`src/rtl/mb_shift_reg.sv`:
```
// mb_shift_reg: WIDTH-bit bidirectional shift register with parallel load,
// synchronous reset/set, clock enable, optional rotate mode and a saturating
// shift counter. Every output is driven straight from a flop, so input
// activity between edges can never reach Q, Qn, Cnt or Done.
module mb_shift_reg #(
  parameter int WIDTH  = 8,
  parameter bit ROTATE = 1'b0,
  localparam int CW    = $clog2(WIDTH + 1)
) (
  input  logic             Cp,
  input  logic             Rn,
  input  logic             Sn,
  input  logic             En,
  input  logic [1:0]       S,
  input  logic [WIDTH-1:0] D,
  input  logic             SR_in,
  input  logic             SL_in,
  output logic [WIDTH-1:0] Q,
  output logic [WIDTH-1:0] Qn,
  output logic [CW-1:0]    Cnt,
  output logic             Done
);

  // Operating modes carried on S.
  typedef enum logic [1:0] {
    MODE_HOLD  = 2'b00,
    MODE_RIGHT = 2'b01,
    MODE_LEFT  = 2'b10,
    MODE_LOAD  = 2'b11
  } mode_e;

  localparam logic [CW-1:0]    CNT_ZERO = {CW{1'b0}};
  localparam logic [CW-1:0]    CNT_MAX  = CW'(WIDTH);
  localparam logic [WIDTH-1:0] Q_ZERO   = {WIDTH{1'b0}};
  localparam logic [WIDTH-1:0] Q_ONES   = {WIDTH{1'b1}};

  // Counter increment that sticks at WIDTH once reached.
  function automatic logic [CW-1:0] sat_inc(input logic [CW-1:0] value);
    logic [CW-1:0] result;
    if (value >= CNT_MAX) begin
      result = CNT_MAX;
    end else begin
      result = value + {{(CW-1){1'b0}}, 1'b1};
    end
    return result;
  endfunction

  // Registered state and registered output decodes.
  logic [WIDTH-1:0] q_r;
  logic [WIDTH-1:0] qn_r;
  logic [CW-1:0]    cnt_r;
  logic             done_r;

  // Next-state values computed from the current state and sampled inputs.
  logic [WIDTH-1:0] q_next_s;
  logic [CW-1:0]    cnt_next_s;
  logic             right_fill_s;
  logic             left_fill_s;
  mode_e            mode_s;

  assign mode_s = mode_e'(S);

  // Bits entering the register on a shift: serial inputs, or wrap-around.
  always_comb begin
    right_fill_s = SR_in;
    left_fill_s  = SL_in;
    if (ROTATE) begin
      right_fill_s = q_r[0];
      left_fill_s  = q_r[WIDTH-1];
    end else begin
      right_fill_s = SR_in;
      left_fill_s  = SL_in;
    end
  end

  // Next-state decode: set beats enable, enable beats mode. Reset is applied
  // in the state register itself so it dominates everything here.
  always_comb begin
    q_next_s   = q_r;
    cnt_next_s = cnt_r;
    if (!Sn) begin
      q_next_s   = Q_ONES;
      cnt_next_s = CNT_ZERO;
    end else if (!En) begin
      q_next_s   = q_r;
      cnt_next_s = cnt_r;
    end else begin
      case (mode_s)
        MODE_HOLD: begin
          q_next_s   = q_r;
          cnt_next_s = cnt_r;
        end
        MODE_RIGHT: begin
          q_next_s   = {right_fill_s, q_r[WIDTH-1:1]};
          cnt_next_s = sat_inc(cnt_r);
        end
        MODE_LEFT: begin
          q_next_s   = {q_r[WIDTH-2:0], left_fill_s};
          cnt_next_s = sat_inc(cnt_r);
        end
        MODE_LOAD: begin
          q_next_s   = D;
          cnt_next_s = CNT_ZERO;
        end
        default: begin
          q_next_s   = q_r;
          cnt_next_s = cnt_r;
        end
      endcase
    end
  end

  // State register with synchronous active-low reset; Qn and Done are
  // registered alongside Q and Cnt so they change only on the clock edge.
  always_ff @(posedge Cp) begin
    if (!Rn) begin
      q_r    <= Q_ZERO;
      qn_r   <= Q_ONES;
      cnt_r  <= CNT_ZERO;
      done_r <= 1'b0;
    end else begin
      q_r    <= q_next_s;
      qn_r   <= ~q_next_s;
      cnt_r  <= cnt_next_s;
      done_r <= (cnt_next_s == CNT_MAX);
    end
  end

  assign Q    = q_r;
  assign Qn   = qn_r;
  assign Cnt  = cnt_r;
  assign Done = done_r;

endmodule

```
`config.mk`:
```
export PLATFORM = ihp-sg13g2
export DESIGN_NAME = mb_shift_reg
export DESIGN_NICKNAME = d
export VERILOG_FILES = /design/src/rtl/mb_shift_reg.sv
export SDC_FILE = /design/constraint.sdc
export NUM_CORES = 1
export LEC_CHECK = 0
export ABC_CLOCK_PERIOD_IN_PS = 1200
export BUFFER_PORTS_ARGS = -buffer_cell sg13g2_buf_2
export CORE_MARGIN = 30
export CORE_UTILIZATION = 52
export DETAILED_ROUTE_END_ITERATION = 8
export GPL_TIMING_DRIVEN = 0
export PLACE_DENSITY = 0.89
export SLEW_MARGIN = 20
export SYNTH_ARGS = -nofsm -noshare
export SYNTH_HDL_FRONTEND = slang
export SYNTH_SLANG_ARGS = --single-unit
export TNS_END_PERCENT = 1
```
`constraint.sdc`:
```
create_clock -name Cp -period 1.2 [get_ports Cp]
set_clock_uncertainty 0.15 [all_clocks]
set_input_delay 0.18 -clock Cp [delete_from_list [all_inputs] [get_ports Cp]]
set_output_delay 0.18 -clock Cp [all_outputs]
set_load 0.03 [all_outputs]
```
==> metrics, run 1 <==
htree depth 2; remaining antenna violation count 0; minimum clock period 1170 ps; Cells after Synth 120; leakage 81.0 nW; HPWL after DPL 4170 µm; Fmax 851 MHz; global-route wire length before repair 7800 µm; io pins 37; placed cell area 2570 µm²; initial drt markers 144; status completed; # fillers 198; internal power 0.00115 W; Antenna Cells 0; Sw Share 21.2%; CTS tree built; worst relative slew slack 91.4%; area of the mapped netlist 2050 µm²; sw power 0.000310 W; Longest Clk Path Bufs 2; initial antenna violation count 0; final setup violating endpoints 0; Yosys cell types 26; vias per std cell 6.00; GRT Overall Usage 4.73%; Die Ht 123 µm; worst slew pin tran 216 ps; Hold Crit Class input pin to register; largest net degree at the start of global routing 9; crit path capture type register; GRT Residual Overflow 0; floorplan core area 3770 µm²; die area 15,100 µm²; Final Slew Violations 0; total CTS buffers 5; Gate power share 15.5%; post-route cell area 2720 µm²; startpoint types register; Max Fanout on Critical Path 8; Worst EP arrival 1120 ps; most common cell after layout, fill and taps aside buf_2; vias in the first global route 1,124; RSZ-0062 raised after global routing true; Post-route DRC 0; # Taps 0; Cell Rows 16; Final period util 97.9%; most frequent cells in the layout buf_2 (44), tiehi (21), dfrbpq_1 (20); share of post-route cells with drive strength above 1 27.5%; clk sinks 21; area grow syn2layout 32.4%; Nets 208; vias 1,158; Seq/Total Area, Yosys 50.1%; worst vdd ir 0.00807 V; drt total wl 5330 µm; pre-CTS worst setup slack -109 ps; fin worst setup slack 25.5 ps; Initial Util 54.4%; clock latency on the worst-skew pair 210 ps; Final Hold Viols 0; drt first pass iters 4; Setup CP Type register to register; Synth warnings 1; PortBufs 36; PD cells 539 nW/µm²; max-fanout violation count 0; Crit path required time 1140 ps; syn_area_per_cell 17.1 µm²; CTS clk-pin slew, worst paths 70 ps; Root Driver buf_2; die width 123 µm; max cap viols 0; Reg power frac 67.3%; Clock Power Share 17.3%; Final GP Congestion 0.521; drt wl/cell 27.6 µm; FF+latch count, synth 21
-- power groups by stage --
stage / logic [W] / clock network, W / registers [W]
floorplan: 0.0000953 / 0 / 0.00104
global placement: 0.000205 / 0 / 0.000999
detailed placement: 0.000217 / 0 / 0.00100
CTS: 0.000221 / 0.000261 / 0.000984
global route: 0.000245 / 0.000290 / 0.000985
finish: 0.000227 / 0.000253 / 0.000985
-- Yosys cell counts --
library cell	n	area, µm²
or4_1	2	29.0
buf_1	1	7.26
buf_4	1	14.5
a21o_1	3	38.1
nand2_1	8	58.1
and3_1	1	12.7
dfrbpq_1	21	1030
nand3b_1	1	12.7
tiehi	1	7.26
nor2b_2	1	12.7
nand3_1	2	18.1
a21oi_1	11	99.8
buf_8	3	70.8
buf_2	1	9.07
nor4_1	2	21.8
nand2b_1	5	45.4
or2_1	2	18.1
nor3_1	3	27.2
nor2b_1	5	45.4
a221oi_1	4	58.1
inv_1	7	38.1
a22oi_1	10	108
o21ai_1	8	72.6
and2_1	11	99.8
mux2_1	5	90.7
nor2_1	1	7.26
-- kinds of logic after synthesis --
logic type             after synthesis  share of synthesized area, %
buffers and inverters               13                          6.81
flip-flops                          21                          50.1
AO/OA/AOI/OAI                       36                          18.4
multiplexers                         5                          4.42
other                                1                         0.354
AND/OR/NAND/NOR                     44                          19.9
-- worst paths after layout --
check        slack, ps               from           endpoint  cells past startpoint
min reg2reg        280  Cnt[1]$_SDFF_PN0_  Cnt[1]$_SDFF_PN0_                      2
max                 30  Cnt[0]$_SDFF_PN0_  Cnt[2]$_SDFF_PN0_                      7
min                 50                 Sn  Cnt[2]$_SDFF_PN0_                      3
max reg2reg         30  Cnt[0]$_SDFF_PN0_  Cnt[2]$_SDFF_PN0_                      7
-- metal layers --
layer	vias to the layer above	wire length (µm)	global-route usage [%]
Metal5	-	0	0
Metal1	565	-	-
Metal4	0	367	0
Metal2	510	2900	12.6
Metal3	83	2060	6.94
-- sequential cells by signal (all words and copies together), names as in the netlist --
name,flops
Q,8
Cnt,4
Qn,8
Done,1
-- critical path, cell delays in order (launching register included) --
cell and delay, ps:
dfrbpq_2 210, buf_8 80, buf_16 70, nand3b_1 110, buf_2 120, nor4_2 100
or4_1 130, nor2b_2 110
-- area by class of cell --
class / instances / area, µm² / area share (%)
sequential: 21 / 1030 / 37.9
multi-input combinational: 85 / 891 / 32.8
timing repair buffer: 45 / 443 / 16.3
tie: 21 / 152 / 5.61
buffer: 6 / 102 / 3.74
clock buffer: 5 / 45.4 / 1.67
inverter: 7 / 38.1 / 1.40
clock inverter: 3 / 16.3 / 0.601
-- metrics by stage --
| stage | TNS, ps | instances | total power (W) | utilization [%] | hold slack, ps |
|---|---|---|---|---|---|
| after detailed placement | -1550 | 183 | 0.00122 | 68.2 | 214 |
| after global routing | -65.5 | 193 | 0.00152 | 72.0 | 28.0 |
| after CTS | 0 | 192 | 0.00147 | 70.6 | 26.7 |
| after floorplan | 0 | 140 | 0.00113 | - | 117 |
| after global placement | 0 | 176 | 0.00120 | 66.9 | 211 |
| final | 0 | 193 | 0.00146 | 72.0 | 49.0 |
-- repair_timing --
action / 4_1_cts / 5_1_grt
endpoints found under the setup margin: 2 / 3
setup buffers: 0 / 1
hold buffers: 1 / 0
endpoints found under the hold margin: 1 / 0
resized for setup: 2 / 7
pin swaps: 2 / 3
Note: power is estimated with default switching activity, not from simulation.
==> run 2, diff against run 1 <==
ABC_CLOCK_PERIOD_IN_PS = 1100   (was 1200)
TNS_END_PERCENT = default   (was 1)
clock period = 1.1 ns   (was 1.2 ns; I/O delays follow)
==> metrics, run 2 (same netlist as run 1, synthesis figures left out) <==
status finished, violations left; failing checks negative setup slack; post-route cell area 2770 µm²; Root Driver buf_2; drt first pass iters 4; placed cell area 2570 µm²; worst relative slew slack 92.8%; global-route wire length before repair 7900 µm; vias in the first global route 1,120; drt wl/cell 27.2 µm; startpoint types register; max-fanout violation count 0; Antenna Cells 0; slowest CP cell dfrbpq_2; end of the worst hold path Cnt[2]$_SDFF_PN0_; GRT Overall Usage 4.79%; io pins 37; fin worst setup slack -31.7 ps; vias 1,157; CTS clk-pin slew, worst paths 70 ps; worst vdd ir 0.00445 V; Reg2Reg Capture Point Cnt[2]$_SDFF_PN0_; PortBufs 36; minimum clock period 1130 ps; Max Fanout on Critical Path 8; die width 123 µm; worst slew pin tran 181 ps; most common cell after layout, fill and taps aside buf_2; Longest Clk Path Bufs 2; clk sinks 21; most frequent cells in the layout buf_2 (46), tiehi (21), dfrbpq_1 (17); GRT Residual Overflow 0; floorplan core area 3770 µm²; max cap viols 0; initial drt markers 153; CP cell instances buf_16, nand3b_1, buf_2, nor4_2, or4_1, nor2b_2; crit path capture type register; CTS tree built; Hold Path Stages 3; # fillers 187; final setup violating endpoints 2; Final Power 0.00160 W; pre-CTS worst setup slack -194 ps; fin util 73.4%; htree depth 2; Nets 213; HPWL after DPL 4170 µm; Final Hold Viols 0; largest net degree at the start of global routing 9; remaining antenna violation count 0; initial antenna violation count 0; Setup CP Type register to register; # Taps 0; Hold Crit Class input pin to register; drt total wl 5400 µm; clock latency on the worst-skew pair 200 ps; share of post-route cells with drive strength above 1 30.8%; Final Slew Violations 0; min-delay src Sn; Fmax 884 MHz; total CTS buffers 5; RSZ-0062 raised after global routing true; vias per std cell 5.84; setup TNS -55.0 ps; Final period util 103%; PD cells 577 nW/µm²; Max stage delay on crit path 220 ps; R2R Setup Slk -30 ps; worst-case reg-to-reg path depth 6; Initial Util 54.4%; leakage 79.5 nW; Crit path required time 1040 ps; die area 15,100 µm²; Die Ht 123 µm; Final GP Congestion 0.521; reg2reg start Cnt[0]$_SDFF_PN0_; Worst EP arrival 1070 ps; area grow syn2layout 34.9%; Cell Rows 16; Post-route DRC 0
[run 2: report_power, final]
part	total, W	switching [W]	internal (W)
sequential	0.00108	0.0000190	0.00106
combinational	0.000250	0.000145	0.000105
clock	0.000271	0.000172	0.0000992
total	0.00160	0.000336	0.00126
[run 2: final cells by class]
type                    instances  area (µm²)  share of cell area [%]
flip-flops and latches         21        1040                    37.4
multi-input cells              85         905                    32.7
repair buffers                 51         497                    18.0
tie cells                      21         152                    5.50
plain buffers                   5        78.0                    2.82
clock buffers                   5        45.4                    1.64
inverters                       7        38.1                    1.38
clock inverters                 3        16.3                   0.590
[run 2: worst max-delay path by stage]
stage	startpoint	to	slack, ps	depth (start not counted)
after global routing	Cnt[0]$_SDFF_PN0_	Cnt[2]$_SDFF_PN0_	-90	5
after CTS	Cnt[0]$_SDFF_PN0_	Cnt[2]$_SDFF_PN0_	-20	6
after detailed placement	S[0]	Qn[7]$_SDFF_PN1_	-190	7
final	Cnt[0]$_SDFF_PN0_	Cnt[2]$_SDFF_PN0_	-30	6
after global placement	S[0]	Q[6]$_SDFF_PN0_	20	6
after floorplan	Cnt[0]$_SDFF_PN0_	Cnt[2]$_SDFF_PN0_	0.07	5
[run 2: what timing repair did]
action	CTS	global route
setup buffers	0	7
hold buffers	1	0
setup endpoints to repair	3	14
pin swaps	2	7
gates resized for setup	7	12
endpoints found under the hold margin	1	0
[run 2: metrics by stage]
stage,cells,hold slack (ps)
after floorplan,140,102
after global placement,176,198
after detailed placement,183,199
after CTS,192,11.7
after global routing,198,28.7
final,198,53.4
[run 2: worst max-delay path, delay by kind of cell, from the launching register on]
kind          cells  cell delay (ps)
flops             1              220
simple gates      4              460
buf+inv           2              190
[run 2: per-layer routing]
metal   global-route usage [%]  vias to the layer above  routed length, µm
Metal1                       -                      575                  -
Metal2                    12.8                      517               3010
Metal3                    7.01                       65               2080
Metal4                       0                        0                307
Metal5                       0                        -                  0
==> run 3, diff against run 2 <==
ABC_AREA = 1   (was default)
CORE_AREA = 30 30 93 96   (was default)
CORE_MARGIN = default   (was 30)
CORE_UTILIZATION = default   (was 52)
DIE_AREA = 0 0 123 126   (was default)
PLACE_DENSITY = 0.86   (was 0.89)
==> metrics, run 3 <==
status completed; mux contribution to synthesized area 0%; leakage 107 nW; initial antenna violation count 0; Buffers & Inverters on Critical Path 0; max cap viols 0; initial drt markers 103; largest family of logic cells by synthesized area simple AND/OR/NAND/NOR gates; area of the mapped netlist 1920 µm²; Metal3 WL post-DR 1650 µm; Worst EP arrival 980 ps; Fmax 964 MHz; Hold Crit Class input pin to register; area grow syn2layout 29.2%; ys flop type dfrbpq_1; share of post-route cells with drive strength above 1 24.4%; worst-case reg-to-reg path depth 8; DRT Metal2 WL 2470 µm; Initial Util 47.8%; clk sinks 21; placed cells 193; worst vdd ir 0.00510 V; drt total wl 4310 µm; clock latency on the worst-skew pair 200 ps; drt first pass iters 4; CP cell instances nand2_2, nor2_1, nand3_1, nand2b_1, nand2_2, nor2_1, nand2_1, nor2b_1; Yosys top cell area share 53.6%; Root Driver buf_2; # Taps 0; Antenna Cells 0; fin util 61.8%; die width 123 µm; Synth warnings 1; die area 15,500 µm²; Longest Clk Path Bufs 2; most common cell after layout, fill and taps aside buf_2; top cells by area, synth dfrbpq_1 (54%), nand2_1 (15%), nand3_1 (6.6%); remaining antenna violation count 0; Final Hold Viols 0; Metal4 WL 193 µm; Max stage delay on crit path 250 ps; fin cells 201; minimum clock period 1040 ps; Seq/Total Area, Yosys 53.6%; compound-cell area share of the yosys netlist 9.17%; PortBufs 36; slowest CP cell dfrbpq_1; Crit path required time 1040 ps; startpoint types register; vias per std cell 5.08; post-CTS setup buffer count 0; floorplan core area 4010 µm²; post_cts resized 0; GRT Overall Usage 3.90%; max-fanout violation count 0; setup TNS 0 ps; Nets 216; Final GP Congestion 0.525; XOR/XNOR Fraction of Synth Area 0%; CTS tree built; most frequent cells in the layout buf_2 (41), nand2_1 (39), inv_1 (23); drt wl/cell 21.4 µm; # fillers 214; final setup violating endpoints 0; Simple-Gate Fraction of Synth Area 29.6%; Setup CP Type register to register; Yosys cell types 20; delay-heaviest family, CP simple AND/OR/NAND/NOR gates; count leader, synth nand2_1; Synth top cells by count nand2_1 (40), dfrbpq_1 (21), inv_1 (20); Final period util 94.3%; PD cells 621 nW/µm²; Synth area leader dfrbpq_1; vias 1,022; CTS clk-pin slew, worst paths 60 ps; total CTS buffers 5; register area 1030 µm²; worst slew pin tran 170 ps; Die Ht 126 µm; RSZ-0062 raised after global routing false; crit path capture type register; Worst path depth 8; htree depth 2; Hold Path Stages 5; Max Fanout on Critical Path 5; global-route wire length before repair 6490 µm; vias in the first global route 982; FF+latch count, synth 21; worst relative slew slack 93.2%; HPWL after DPL 3610 µm; largest net degree at the start of global routing 9; CTS Hold Bufs 0; syn_area_per_cell 14.3 µm²; Cell Rows 17; Post-route DRC 0; io pins 37; GRT Residual Overflow 0; Multi-input gate area 748 µm²; Cells after Synth 134; Final Slew Violations 0
-- run 3: worst paths after layout --
check	slack, ps	startpoint	end
max	60	Cnt[1]$_SDFF_PN0_	Done$_SDFF_PN0_
min	30	Rn	Cnt[3]$_SDFF_PN0_
max reg2reg	60	Cnt[1]$_SDFF_PN0_	Done$_SDFF_PN0_
min reg2reg	270	Cnt[2]$_SDFF_PN0_	Cnt[2]$_SDFF_PN0_
-- run 3: kinds of logic (layout without fill, tap and decap cells) --
group | count (synthesis) | count (layout)
flops | 21 | 21
buf+inv | 24 | 71
other cells | 1 | 21
compound gates | 18 | 18
simple gates | 70 | 70
-- run 3: worst reg2reg max path: stages, from the launching register on --
cell	delay, ps
dfrbpq_1	250
nand2_2	90
nor2_1	70
nand3_1	90
nand2b_1	70
nand2_2	50
nor2_1	60
nand2_1	50
nor2b_1	50
-- run 3: layout make-up --
cell class	instances	share of cell area, %
inverter	22	4.98
sequential	21	41.6
buffer	2	0.586
timing repair buffer	39	14.1
multi-input combinational	88	30.2
clock buffer	5	1.83
clock inverter	3	0.659
tie	21	6.15
-- run 3: where the power goes --
part,internal (W),switching [W]
combinational,0.0000701,0.000127
clock,0.0000988,0.000165
sequential,0.00106,0.0000187
-- run 3: routing by layer --
metal	vias up	track usage, %	part of all wire [%]
Metal1	548	-	-
Metal2	423	11.4	57
Metal3	49	5.07	38
Metal4	2	0	4.5
Metal5	-	0	0.12
-- run 3: per-stage QoR --
step	instance area, µm²	power [W]	worst slack (ps)	hold slack [ps]
after global placement	2390	0.00128	23.4	241
after global routing	2480	0.00159	0.588	22.4
after detailed placement	2410	0.00129	-63.7	244
after floorplan	2060	0.00121	43.1	160
after CTS	2470	0.00155	23.8	24.3
final	2480	0.00154	62.2	30.9
